## src/rtl/cfg_readback_serializer.sv

```systemverilog
// cfg_readback_serializer: splits a 512-bit config word into four 128-bit valid/ready beats
module cfg_readback_serializer #(
  parameter int CNT_W = 16
) (
  input  logic             I_sys_clk,
  input  logic             I_sys_rst_n,
  input  logic             I_clr,
  input  logic [511:0]     I_word_value,
  input  logic             I_word_valid,
  output logic             O_word_ready,
  output logic [127:0]     O_cfg_data,
  output logic             O_cfg_data_valid,
  input  logic             I_cfg_data_ready,
  output logic             O_cfg_data_last,
  output logic             O_word_done,
  output logic [CNT_W-1:0] O_word_cnt
);
  typedef enum logic [1:0] {IDLE, SEND, DONE} state_t;
  state_t state_q, state_d;
  logic [511:0] sr_q, sr_d;
  logic [1:0] idx_q, idx_d;
  logic [CNT_W-1:0] cnt_q, cnt_d;
  assign O_word_ready     = state_q == IDLE;
  assign O_cfg_data_valid = state_q == SEND;
  assign O_cfg_data       = sr_q[511:384];
  assign O_cfg_data_last  = (state_q == SEND) && (idx_q == 2'd3);
  assign O_word_done      = state_q == DONE;
  assign O_word_cnt       = cnt_q;
  // state, shift register, beat index and word counter
  always_ff @(posedge I_sys_clk or negedge I_sys_rst_n) begin
    if (!I_sys_rst_n) begin
      state_q <= IDLE;
      sr_q    <= '0;
      idx_q   <= '0;
      cnt_q   <= '0;
    end else begin
      state_q <= state_d;
      sr_q    <= sr_d;
      idx_q   <= idx_d;
      cnt_q   <= cnt_d;
    end
  end
  // next state; clear overrides every handshake and discards any word in flight
  always_comb begin
    state_d = state_q;
    sr_d    = sr_q;
    idx_d   = idx_q;
    cnt_d   = cnt_q;
    if (I_clr) begin
      state_d = IDLE;
      sr_d    = '0;
      idx_d   = '0;
      cnt_d   = '0;
    end else begin
      case (state_q)
        IDLE: if (I_word_valid) begin
          sr_d    = I_word_value;
          idx_d   = '0;
          state_d = SEND;
        end
        SEND: if (I_cfg_data_ready) begin
          sr_d  = {sr_q[383:0], 128'b0};
          idx_d = idx_q + 2'd1;
          if (idx_q == 2'd3) begin
            state_d = DONE;
            cnt_d   = cnt_q + CNT_W'(1);
          end
        end
        DONE:    state_d = IDLE;
        default: state_d = IDLE;
      endcase
    end
  end
endmodule

```

## config.mk

```make
export PLATFORM = ihp-sg13g2
export DESIGN_NAME = cfg_readback_serializer
export DESIGN_NICKNAME = d
export VERILOG_FILES = /design/src/rtl/cfg_readback_serializer.sv
export SDC_FILE = /design/constraint.sdc
export NUM_CORES = 1
export LEC_CHECK = 0
export BUFFER_PORTS_ARGS = -buffer_cell sg13g2_buf_2
export CAP_MARGIN = 40
export CORE_MARGIN = 25
export CORE_UTILIZATION = 46
export CTS_BUF_LIST = sg13g2_buf_8
export DETAILED_ROUTE_END_ITERATION = 10
export PLACE_DENSITY = 0.72
export REMOVE_ABC_BUFFERS = 1
export SLEW_MARGIN = 10
export SYNTH_ARGS = -nofsm -noshare
export SYNTH_HDL_FRONTEND = slang
export SYNTH_SLANG_ARGS = --single-unit
```

## constraint.sdc

```tcl
create_clock -name I_sys_clk -period 1.2 [get_ports I_sys_clk]
set_input_delay 0.12 -clock I_sys_clk [delete_from_list [all_inputs] [get_ports I_sys_clk]]
set_output_delay 0.12 -clock I_sys_clk [all_outputs]
set_load 0.03 [all_outputs]
```

# Word level (Yosys, flattened, before mapping)
# Index checks and enable logic that the tools add are counted.
# classes
n_addsub	2
n_eq_ne	6
n_mux	17
n_reduce_logical	9
# ops
op	n
512-bit 2-to-1 mux	3
512-bit case mux with 2 select lines	1
16-bit 2-to-1 mux	4
16-bit by 1-bit adder with 16-bit output, second input constant	1
2-bit 2-to-1 mux	7
3-bit AND reduction	3
2-bit case mux with 2 select lines	2
3-bit by 2-bit inequality test with 1-bit output, second input constant	2
2-bit nonzero test	3
2-bit == test, second input constant	2
3-bit inequality test, second input constant	1
3-bit nonzero test	1
2-bit by 1-bit adder with 2-bit output, second input constant	1
2-bit by 1-bit == test with 1-bit output, second input constant	1
2-bit logical NOT	1
1-bit logical AND	1
# totals
register_bits	532
output_inout_bits	148
elab_cells	38

# Longest topological paths before layout
# Gate-level depths: netlist of the first run.
# depth
ltp_word	5
mapped_depth	11
mapped_depth_nobuf	5

# Least setup slack after synthesis of the first run
# Ideal clock, no wire load.
# synth_path
path_kind	reg-to-reg
startpoint	reg cnt_q[8] (netlist: O_word_cnt[8])
endpoint	reg cnt_q[11] (netlist: O_word_cnt[11])
setup_ns	0.122
arrival_time_ns	1.015
slack_ns	0.063
path_stages_with_launch	7
synth_period_minus_slack_ns	1.137
path_cell_list	dfrbpq_1 -> buf_4 -> and4_1 -> buf_2 -> nand3_1 -> nor3_1 -> mux2_1
# synth_between
elab_chain_cells	5
# synth_rtl
item	line_no	text
start: declaration	22	logic [CNT_W-1:0] cnt_q, cnt_d;
start signal: assignment	40	cnt_q <= cnt_d;
16-bit by 1-bit adder with 16-bit output	66	cnt_d = cnt_q + CNT_W'(1);
16-bit 2-to-1 mux	64	if (idx_q == 2'd3) begin
16-bit 2-to-1 mux	61	SEND: if (I_cfg_data_ready) begin
16-bit 2-to-1 mux	55	case (state_q)
16-bit 2-to-1 mux	49	if (I_clr) begin
# Every way passes these cells. The select of a mux whose other input is x is not followed.
# A chain may end at the register's enable or synchronous reset.

# Final worst setup path of the first run
# layout_path
startpoint	reg state_q[0]
endpoint	reg sr_q[106]
# layout_between
elab_chain_cells	3
# layout_rtl
item	line_no	text
start: declaration	19	state_t state_q, state_d;
start signal: assignment	37	state_q <= state_d;
2-bit by 1-bit == test with 1-bit output or 2-bit logical NOT (tied branches)	55	
3-bit by 2-bit inequality test with 1-bit output (no line) (tied with other cells)	--	
3-bit AND reduction (no line) or 512-bit 2-to-1 mux (tied branches)	--	
end signal: assignment	38	sr_q <= sr_d;
end: declaration	20	logic [511:0] sr_q, sr_d;
# Parallel ways exist; a longest one is shown, timed or not.

==> results of run 1 <==
power by group through the flow:
stage	combinational (W)	clock, W	sequential [W]
finish	0.00643	0.0108	0.0263
global route	0.00678	0.0115	0.0264
CTS	0.00563	0.0107	0.0262
detailed placement	0.00434	0	0.0264
global placement	0.00426	0	0.0264
floorplan	0.00182	0	0.0266
cells in the final DEF (no fill, tap or decap):
master,Yosys,routed
nand2_1,775,729
and4_1,3,3
nor2_1,14,11
mux2_1,9,9
a21oi_1,11,11
nor2_2,1,4
dlygate4sd3_1,0,515
o21ai_1,138,138
buf_8,111,288
buf_16,18,63
antennanp,0,1
buf_1,132,185
nand3b_1,3,3
dfrbpq_1,532,531
nand3_1,892,892
nor3_2,0,3
a22oi_1,1,1
and2_1,1,1
dfrbpq_2,0,1
inv_2,0,2
or3_1,4,4
nand4_1,5,5
xnor2_1,3,3
nor4_2,1,1
nand2b_2,1,1
nor2b_1,3,3
or4_1,1,1
buf_2,44,777
xor2_1,2,2
inv_1,136,137
a21o_2,1,1
a21oi_2,4,4
and3_1,1,1
nor3_1,4,1
nand2_2,0,46
inv_4,1,1
buf_4,59,57
mux2_2,1,1
registers in the layout, summed over array words and instances (netlist names):
signal      flops
state_q         2
sr_q          512
idx_q           2
O_word_cnt     16
metal layers:
layer / GRT usage / wire length, um
Metal5: 0.0001958 / 196
Metal3: 0.1868 / 60060
Metal2: 0.3529 / 81590
Metal4: 0.01846 / 16560
critical path, delay by kind of cell, from the launching register on:
kind | cells | cell delay (ns)
buf+inv | 5 | 0.43
compound gates | 2 | 0.23
flops | 1 | 0.20
simple gates | 1 | 0.18
mux | 1 | 0.15
through the flow:
stage	util	setup slack (ns)	cell area, sq um
finish	0.6750	-0.1238	70160
global route	0.6750	-0.1992	70160
CTS	0.6519	-0.05492	67760
detailed placement	0.5391	-0.3697	56040
global placement	0.5380	-0.1122	55930
floorplan	-	-10.82	42660
worst min path at each step:
stage	from	to	slack, ns	cells past startpoint
2_1_floorplan	I_clr	O_word_cnt[13]	0.17	1
3_3_place_gp	sr_q[126]	sr_q[254]	0.28	2
3_5_place_dp	I_word_value[64]	sr_q[64]	0.29	3
4_1_cts	I_word_value[209]	sr_q[209]	0.01	4
5_1_grt	I_word_value[209]	sr_q[209]	0.03	4
6_report	I_word_value[209]	sr_q[209]	0.07	4
cell families after synthesis:
logic type / after synthesis / share of synthesized area
AOI/OAI and AO/OA: 155 / 0.02971
xor gates and xnor gates: 5 / 0.001502
buffers and inverters: 501 / 0.1325
DFF: 532 / 0.5395
muxes: 10 / 0.003794
and+or+nand+nor: 1709 / 0.2930
repair_timing:
item                                   CTS  global route
hold buffers                           515             0
setup buffers                           11            30
gates resized for setup                124           246
pin swaps                               42           205
endpoints found under the hold margin  519             0
setup endpoints to repair              470           352
cell type report:
class	instances	area, sq um	share of cell area
diodes	1	5.443	0.00007758
clock buffers	97	2288	0.03261
clock inverters	3	18.14	0.0002586
multi-input cells	1879	16040	0.2287
inverters	137	753.0	0.01073
flip-flops and latches	532	26060	0.3715
repair buffers	1788	24990	0.3562
==> flow_summary.json, run 1 <==
{
  "layout_min_cycle_time_ns": 1.324,
  "power_frac_comb": 0.148,
  "r2r_end": "sr_q[106]",
  "cts_tree": "built",
  "p_int_w": 0.03516,
  "dp_hpwl_um": 97780,
  "grt_max_degree": 17,
  "status": "complete, but fails checks",
  "violations": "fanout limit, setup timing",
  "holdWs_ns": 0.06541,
  "crit_chain": "mux2_2, a21o_2, buf_16, buf_4, buf_16, buf_1, buf_2, nand3_1, o21ai_1",
  "end_kind": "flip-flop",
  "synth-main-ff-cell": "dfrbpq_1",
  "crit_path_max_incr_delay_ns": 0.20,
  "peakVddDrop_mv": 12.78,
  "seqPwrFrac": 0.604,
  "cts_sinks": 532,
  "h-tree-depth": 4,
  "drv_slew": 0,
  "switchingPower_w": 0.008360,
  "cp-endpoint": "sr_q[106]",
  "clock_power_share": 0.248,
  "fin_cells": 4437,
  "setup-tns-final_ns": -6.820,
  "drt_iter0_drc": 2744,
  "hold_class": "primary input to flip-flop",
  "seq_area_frac_synth": 0.5395,
  "rows": 85,
  "fill_cells": 4310,
  "dieArea_sq_um": 139900,
  "drv_cap": 0,
  "cts_made_buffers": 84,
  "taps": 0,
  "drc": 0,
  "period_share": 1.103,
  "dp.cells": 3785,
  "r2r_cells": 9,
  "syn-instance-count": 2912,
  "grt_pass1_wl_um": 215900,
  "setup_slack_ns": -0.1238,
  "ys_top_cells_by_area": "dfrbpq_1 (54%), nand3_1 (17%), nand2_1 (12%)",
  "drt-total-wl_um": 158400,
  "boundaryPins": 665,
  "yosysMostFrequentCell": "nand3_1",
  "core_sq_um": 103900,
  "via_count": 28760,
  "relSlewSlack": 0.8972,
  "synth_top_area_cell": "dfrbpq_1",
  "dr.pass1.iters": 6,
  "tightest_slew_ns": 0.2578,
  "clk_latency_ns": 0.39,
  "sw_frac_of_total": 0.1921,
  "synth_area_per_cell_sq_um": 16.59,
  "required_ns": 1.45,
  "clkTransAtPathRegs_ns": 0.04,
  "fanout_violations": 1,
  "drive_above_1_share": 0.2818,
  "gr-total-overflow": 0,
  "cp.arrival_ns": 1.58,
  "path_max_fanout": 8,
  "power_w": 0.04353,
  "p_per_area_nw_per_um2": 620.4,
  "synth.cell_area_sq_um": 48300,
  "rsz0062_at_grt": "true",
  "clock_skew_ns": 0.01988,
  "vias_per_cell": 6.482,
  "area.growth.synth_to_final_pct": 45.25,
  "die_h_um": 374.1,
  "cp_slowest_cell": "dfrbpq_2",
  "synth_seq_cells": 532,
  "start_kind": "flip-flop",
  "wire_per_inst_um": 35.70,
  "antenna_found_initial": 1,
  "die_x_um": 374.1,
  "cpMostUsedCell": "buf_16",
  "ant_nets": 0,
  "ys_warn_count": 1,
  "final_nets": 4939,
  "port-buffer-count": 664,
  "clock_path_buffers": 3,
  "hold_viol": 0,
  "cp-startpoint": "state_q[0]",
  "start_util": 0.4647,
  "synth_top_area_share": 0.5395,
  "path_class": "flip-flop to flip-flop",
  "grtUsageTotal": 0.1349,
  "regToRegStartpoint": "state_q[0]",
  "grt_pass1_vias": 27570,
  "rrSetupSlack_ns": -0.12,
  "ys_top_cells_by_count": "nand3_1 (892), nand2_1 (775), dfrbpq_1 (532)",
  "gp_congestion": 0.6276,
  "cts-root-buf": "buf_8",
  "setup_viol": 250,
  "cellLeakagePower_nw": 2918,
  "fmax_mhz": 755.4,
  "ys_types": 32
}
No activity file was read; power rests on OpenSTA's default activity.
==> run 2, diff against run 1 <==
ABC_AREA = 1   (was unset)
PLACE_DENSITY = 0.73   (was 0.72)
REMOVE_ABC_BUFFERS = unset   (was 1)
clock period = 1.4 ns   (was 1.2 ns; I/O delays follow)
==> run 2 against run 1 <==
Total power rose by 36%; wire length rose by 0.69%; non-clock buffer count fell by 56; global-route usage rose by 1.2 points; combinational power rose to 3.0 times the previous value; critical path depth rose by 2; clock power fell by 14%; flip-flop and latch count did not move; setup slack improved by 0.041 ns; the run still ends with fanout limit, setup timing unresolved; synthesized cell count fell by 14%; largest cell class unchanged; highest routed layer unchanged; count of clock-buffer cells in the layout did not move; first-iteration DRC count rose by 20%.
==> flow_summary.json, run 2 <==
{
  "rows": 80,
  "grt_pass1_wl_um": 211700,
  "end_kind": "flip-flop",
  "grt_pass1_vias": 26010,
  "cts_tree": "built",
  "relSlewSlack": 0.8913,
  "crit_buf_inv": 7,
  "syn-instance-count": 2514,
  "synth.cell_area_sq_um": 43150,
  "dr.pass1.iters": 5,
  "largest_register_ffs": 512,
  "dp_hpwl_um": 97840,
  "min-delay-start": "I_word_value[382]",
  "fanout_violations": 1,
  "grtUsageTotal": 0.1472,
  "antenna_found_initial": 1,
  "hold_end": "sr_q[382]",
  "layout_commonest_cell": "buf_2",
  "diodes": 0,
  "die_h_um": 356.3,
  "hold_viol": 0,
  "gp_congestion": 0.6406,
  "cp_slowest_cell": "o21ai_1",
  "regToRegStartpoint": "state_q[0]",
  "cellLeakagePower_nw": 2445,
  "synth_top_area_share": 0.6042,
  "drv_slew": 0,
  "core_sq_um": 92460,
  "p_per_area_nw_per_um2": 912.7,
  "grt_max_degree": 17,
  "ys_types": 20,
  "multi_input_area_sq_um": 13680,
  "drc": 0,
  "r2r_end": "sr_q[334]",
  "ys_top_cells_by_count": "dfrbpq_1 (532), o21ai_1 (508), nand2_1 (392)",
  "hold_class": "primary input to flip-flop",
  "start_kind": "flip-flop",
  "rrSetupSlack_ns": -0.08,
  "ys_warn_count": 1,
  "cts-root-buf": "buf_8",
  "fmax_mhz": 674.4,
  "period_share": 1.059,
  "path_max_fanout": 8,
  "holdWs_ns": 0.04941,
  "yosysMostFrequentCell": "dfrbpq_1",
  "wl_metal2_um": 73040,
  "min_path_cells": 3,
  "ys_top_cells_by_area": "dfrbpq_1 (60%), o21ai_1 (11%), a22oi_1 (9.7%)",
  "layout_min_cycle_time_ns": 1.483,
  "port-buffer-count": 664,
  "drive_above_1_share": 0.2920,
  "h-tree-depth": 4,
  "die_x_um": 356.3,
  "clock_path_buffers": 3,
  "start_util": 0.4666,
  "cp.arrival_ns": 1.69,
  "setup_viol": 29,
  "synth_area_per_cell_sq_um": 17.16,
  "path_class": "flip-flop to flip-flop",
  "clkTransAtPathRegs_ns": 0.04,
  "wl_metal4_um": 18450,
  "synth_top_area_cell": "dfrbpq_1",
  "drv_cap": 0,
  "regArea_sq_um": 26070,
  "regMostFlops": "sr_q",
  "clk_latency_ns": 0.39,
  "vias_per_cell": 6.914,
  "fill_cells": 3602,
  "route.metal3.wl_um": 67360,
  "synth_seq_cells": 532,
  "cp_top_family": "buffers and inverters",
  "area.growth.synth_to_final_pct": 50.66,
  "crit_path_max_incr_delay_ns": 0.21,
  "cts_made_buffers": 84,
  "layout_common_cells": "buf_2 (811), dfrbpq_1 (530), o21ai_1 (508)",
  "drt_iter0_drc": 3290,
  "drt-total-wl_um": 159500,
  "synth_nets": 3031,
  "seq_area_frac_synth": 0.6042,
  "synth-main-ff-cell": "dfrbpq_1",
  "setup_slack_ns": -0.08287,
  "wire_per_inst_um": 39.87,
  "ant_nets": 0,
  "r2r_cells": 11,
  "required_ns": 1.61,
  "dieArea_sq_um": 126900,
  "crit_chain": "inv_2, nor2_2, buf_1, nor2_2, buf_8, buf_2, buf_16, buf_8, buf_2, a22oi_1, o21ai_1",
  "taps": 0,
  "fin_util": 0.7031,
  "final_nets": 4503,
  "cts_sinks": 532,
  "rsz0062_at_grt": "true",
  "tightest_slew_ns": 0.2726,
  "violations": "fanout limit, setup timing",
  "via_count": 27660,
  "boundaryPins": 665,
  "status": "complete, but fails checks",
  "gr-total-overflow": 0,
  "clock_skew_ns": 0.01809,
  "peakVddDrop_mv": 22.06
}
run 2: layout make-up:
type,instances,area share
flip-flops and latches,532,0.4010
repair buffers,1732,0.3403
multi-input cells,1487,0.2105
clock buffers,97,0.03520
inverters,149,0.01270
clock inverters,3,0.0002791
run 2: per-stage QoR:
stage	TNS (ns)	power (W)	std cells	worst slack, ns	cell area, sq um
floorplan	-0.4906	0.03844	2514	-0.1192	43150
global placement	-16.30	0.04451	3359	-0.1147	51840
detailed placement	-43.23	0.04517	3371	-0.3934	51930
CTS	-0.03881	0.05532	3955	-0.01257	62430
global route	-9.415	0.06126	4000	-0.1660	65010
finish	-0.9287	0.05933	4000	-0.08287	65010
run 2: worst max path at each step:
stage / start / endpoint / cells past startpoint
final: state_q[0] / sr_q[334] / 11
after global placement: state_q[0] / sr_q[129] / 11
after CTS: state_q[1] / sr_q[114] / 12
after detailed placement: state_q[0] / sr_q[357] / 15
after global routing: state_q[0] / sr_q[390] / 13
after floorplan: state_q[0] / O_word_cnt[15] / 11
run 2: routing by layer:
layer / vias up / share of wire / GRT usage
Metal3: 2294 / 0.42 / 0.2301
Metal4: 67 / 0.12 / 0.01743
Metal5: - / 0.0041 / 0.0003215
Metal1: 12110 / - / -
Metal2: 13190 / 0.46 / 0.3547
run 2: cells by family (layout without fill, tap and decap cells):
logic type,after synthesis,after routing,synth area share
buffers and inverters,495,1981,0.08388
and+or+nand+nor,586,586,0.1065
AOI/OAI and AO/OA,901,901,0.2054
DFF,532,532,0.6042
run 2: timing repair:
item                                    in CTS  in global routing
pin swaps                                    1                 45
gates resized for setup                     74                292
endpoints found under the hold margin      482                 24
setup buffers                                4                 24
endpoints found under the setup margin     491                395
hold buffers                               481                 24
run 2: report_power, final:
part	total (W)	internal (W)	switching (W)
clock network	0.00926	0.00510	0.00416
registers	0.0311	0.0285	0.00267
logic	0.0190	0.00877	0.0102
run 2: worst register-to-register path, stage by stage (launching register included):
cell and delay, ns:
dfrbpq_2 0.20, inv_2 0.03, nor2_2 0.04, buf_1 0.10, nor2_2 0.08, buf_8 0.12, buf_2 0.12, buf_16 0.08
buf_8 0.07, buf_2 0.13, a22oi_1 0.12, o21ai_1 0.21
==> run 3, diff against run 2 <==
ABC_AREA = unset   (was 1)
PLACE_DENSITY = 0.72   (was 0.73)
RECOVER_POWER = 100   (was unset)
==> run 3 against run 2 <==
The run still ends with fanout limit, setup timing unresolved; sequential power fell by 28%; die area rose by 10%; clock skew increased by 0.0086 ns; non-clock buffer count shrank 43; via count down 1.9%; global-route usage fell by 1.4 points; final area down 1.8%; utilization decreased by 8.9 points; register-to-register slack better by 0.10 ns; flip-flop and latch count unchanged; largest cell class unchanged.
==> flow_summary.json, run 3 (synthesis gave the netlist of run 1 again) <==
{
  "status": "complete, but fails checks",
  "violations": "fanout limit, setup timing",
  "gr-total-overflow": 0,
  "crit_chain": "dlygate4sd3_1, buf_2, mux2_2, a21o_2, buf_1, buf_8, buf_4, buf_1, nand3_1, nand3_1",
  "clock_path_buffers": 3,
  "path_class": "primary input to flip-flop",
  "layout_commonest_cell": "nand3_1",
  "clkTransAtPathRegs_ns": 0.03,
  "peakVddDrop_mv": 10.99,
  "largest_register_ffs": 512,
  "fmax_mhz": 702.6,
  "dieArea_sq_um": 139900,
  "antenna_found_initial": 0,
  "taps": 0,
  "grt_pass1_vias": 27310,
  "final_nets": 4840,
  "cp.arrival_ns": 1.68,
  "setup_slack_ns": -0.02324,
  "regMostFlops": "sr_q",
  "area.growth.synth_to_final_pct": 32.12,
  "rsz0062_at_grt": "true",
  "synth_nets": 3429,
  "dpl_worst_slack_ns": 0.05997,
  "power_w": 0.03595,
  "fanout_violations": 1,
  "crit_path_max_incr_delay_ns": 0.38,
  "start_util": 0.4647,
  "gp_congestion": 0.6017,
  "layout_common_cells": "nand3_1 (892), nand2_1 (775), buf_2 (580)",
  "power_frac_comb": 0.120,
  "rrSetupSlack_ns": 0.02,
  "clock_power_share": 0.254,
  "die_x_um": 374.1,
  "clock_skew_ns": 0.02665,
  "period_share": 1.017,
  "cp_slowest_cell": "dlygate4sd3_1",
  "switchingPower_w": 0.006732,
  "dp_hpwl_um": 100100,
  "drive_above_1_share": 0.1732,
  "diodes": 0,
  "hold_viol": 0,
  "end_kind": "flip-flop",
  "sw_frac_of_total": 0.1873,
  "cts_made_buffers": 84,
  "p_per_area_nw_per_um2": 563.3,
  "tightest_slew_ns": 0.3384,
  "path_max_fanout": 8,
  "cellLeakagePower_nw": 3069,
  "vias_per_cell": 6.259,
  "dr.pass1.iters": 5,
  "drc": 0,
  "setup_viol": 1,
  "grt_max_degree": 17,
  "wire_per_inst_um": 33.85,
  "required_ns": 1.66,
  "layout_min_cycle_time_ns": 1.423,
  "setup-tns-final_ns": -0.02324,
  "grt_pass1_wl_um": 210800,
  "drt_iter0_drc": 2147,
  "rows": 85,
  "seqPwrFrac": 0.626,
  "cts_sinks": 532,
  "relSlewSlack": 0.8650,
  "via_count": 27140,
  "grtUsageTotal": 0.1335,
  "port-buffer-count": 664,
  "p_int_w": 0.02921,
  "core_sq_um": 103900,
  "hold_class": "primary input to flip-flop",
  "clk_latency_ns": 0.39,
  "drv_cap": 0,
  "start_kind": "primary input",
  "cts-root-buf": "buf_8",
  "boundaryPins": 665,
  "cts_tree": "built",
  "die_h_um": 374.1,
  "drv_slew": 0,
  "h-tree-depth": 4,
  "drt-total-wl_um": 146800,
  "ant_nets": 0
}
run 3: changes by cell type in the layout (fill, tap and decap cells not counted), sizes merged, moves of 7 or more:
cell	previous run	this run
nor3	21	4
dlygate4sd3	505	513
o21ai	508	138
nand2	393	775
inv	152	139
a22oi	385	1
buf	1324	1273
nor2	31	15
mux2	0	10
a21oi	8	15
nand3	131	892
run 3: final timing paths:
kind	to	cells after the start	start
worst max register to register	sr_q[153]	8	state_q[0]
worst max-delay path	sr_q[153]	10	I_cfg_data_ready
min in group asynchronous	sr_q[1]	2	I_sys_rst_n
max in group asynchronous	sr_q[13]	5	I_sys_rst_n
worst min register to register	sr_q[443]	2	sr_q[315]
worst min-delay path	sr_q[511]	4	I_word_value[511]
run 3: final cells by class:
cell class | count | area [sq um]
Fill cell | 5019 | 40130
Clock inverter | 2 | 14.52
Timing Repair Buffer | 1689 | 18850
Multi-Input combinational cell | 1879 | 15850
Sequential cell | 532 | 26060
Inverter | 137 | 751.2
Clock buffer | 97 | 2288
run 3: power by group through the flow:
stage               clock network [W]  registers (W)  logic [W]
floorplan                           0         0.0225    0.00219
global placement                    0         0.0226    0.00327
detailed placement                  0         0.0227    0.00332
CTS                           0.00905         0.0225    0.00422
global route                  0.00971         0.0226    0.00463
finish                        0.00913         0.0225    0.00432
run 3: repair_timing:
item                                    CTS  global route
setup buffers                             0             1
endpoints found under the hold margin   510             3
endpoints found under the setup margin    1            69
hold buffers                            510             3
pin swaps                                 0             3
gates resized for setup                   1            13
run 3: per-layer routing:
metal / vias up / track usage / wire, um
Metal5: - / 0 / 107
Metal4: 19 / 0.03275 / 15410
Metal3: 1457 / 0.1848 / 57130
Metal2: 12860 / 0.3350 / 74120
Metal1: 12810 / - / -
run 3: critical path, delay by kind of cell:
family / cells / cell delay [ns]
buffers and inverters: 6 / 0.97
and+or+nand+nor: 2 / 0.29
AOI/OAI and AO/OA: 1 / 0.15
muxes: 1 / 0.13
run 3: per-stage QoR:
step / utilization / instances / instance area, sq um / hold WS [ns]
after floorplan: - / 2912 / 48300 / 0.2370
after global placement: 0.5145 / 3722 / 53480 / 0.2853
after detailed placement: 0.5146 / 3723 / 53490 / 0.2886
after CTS: 0.6168 / 4332 / 64120 / 0.02700
after global routing: 0.6139 / 4336 / 63820 / 0.001727
final: 0.6139 / 4336 / 63820 / 0.09914
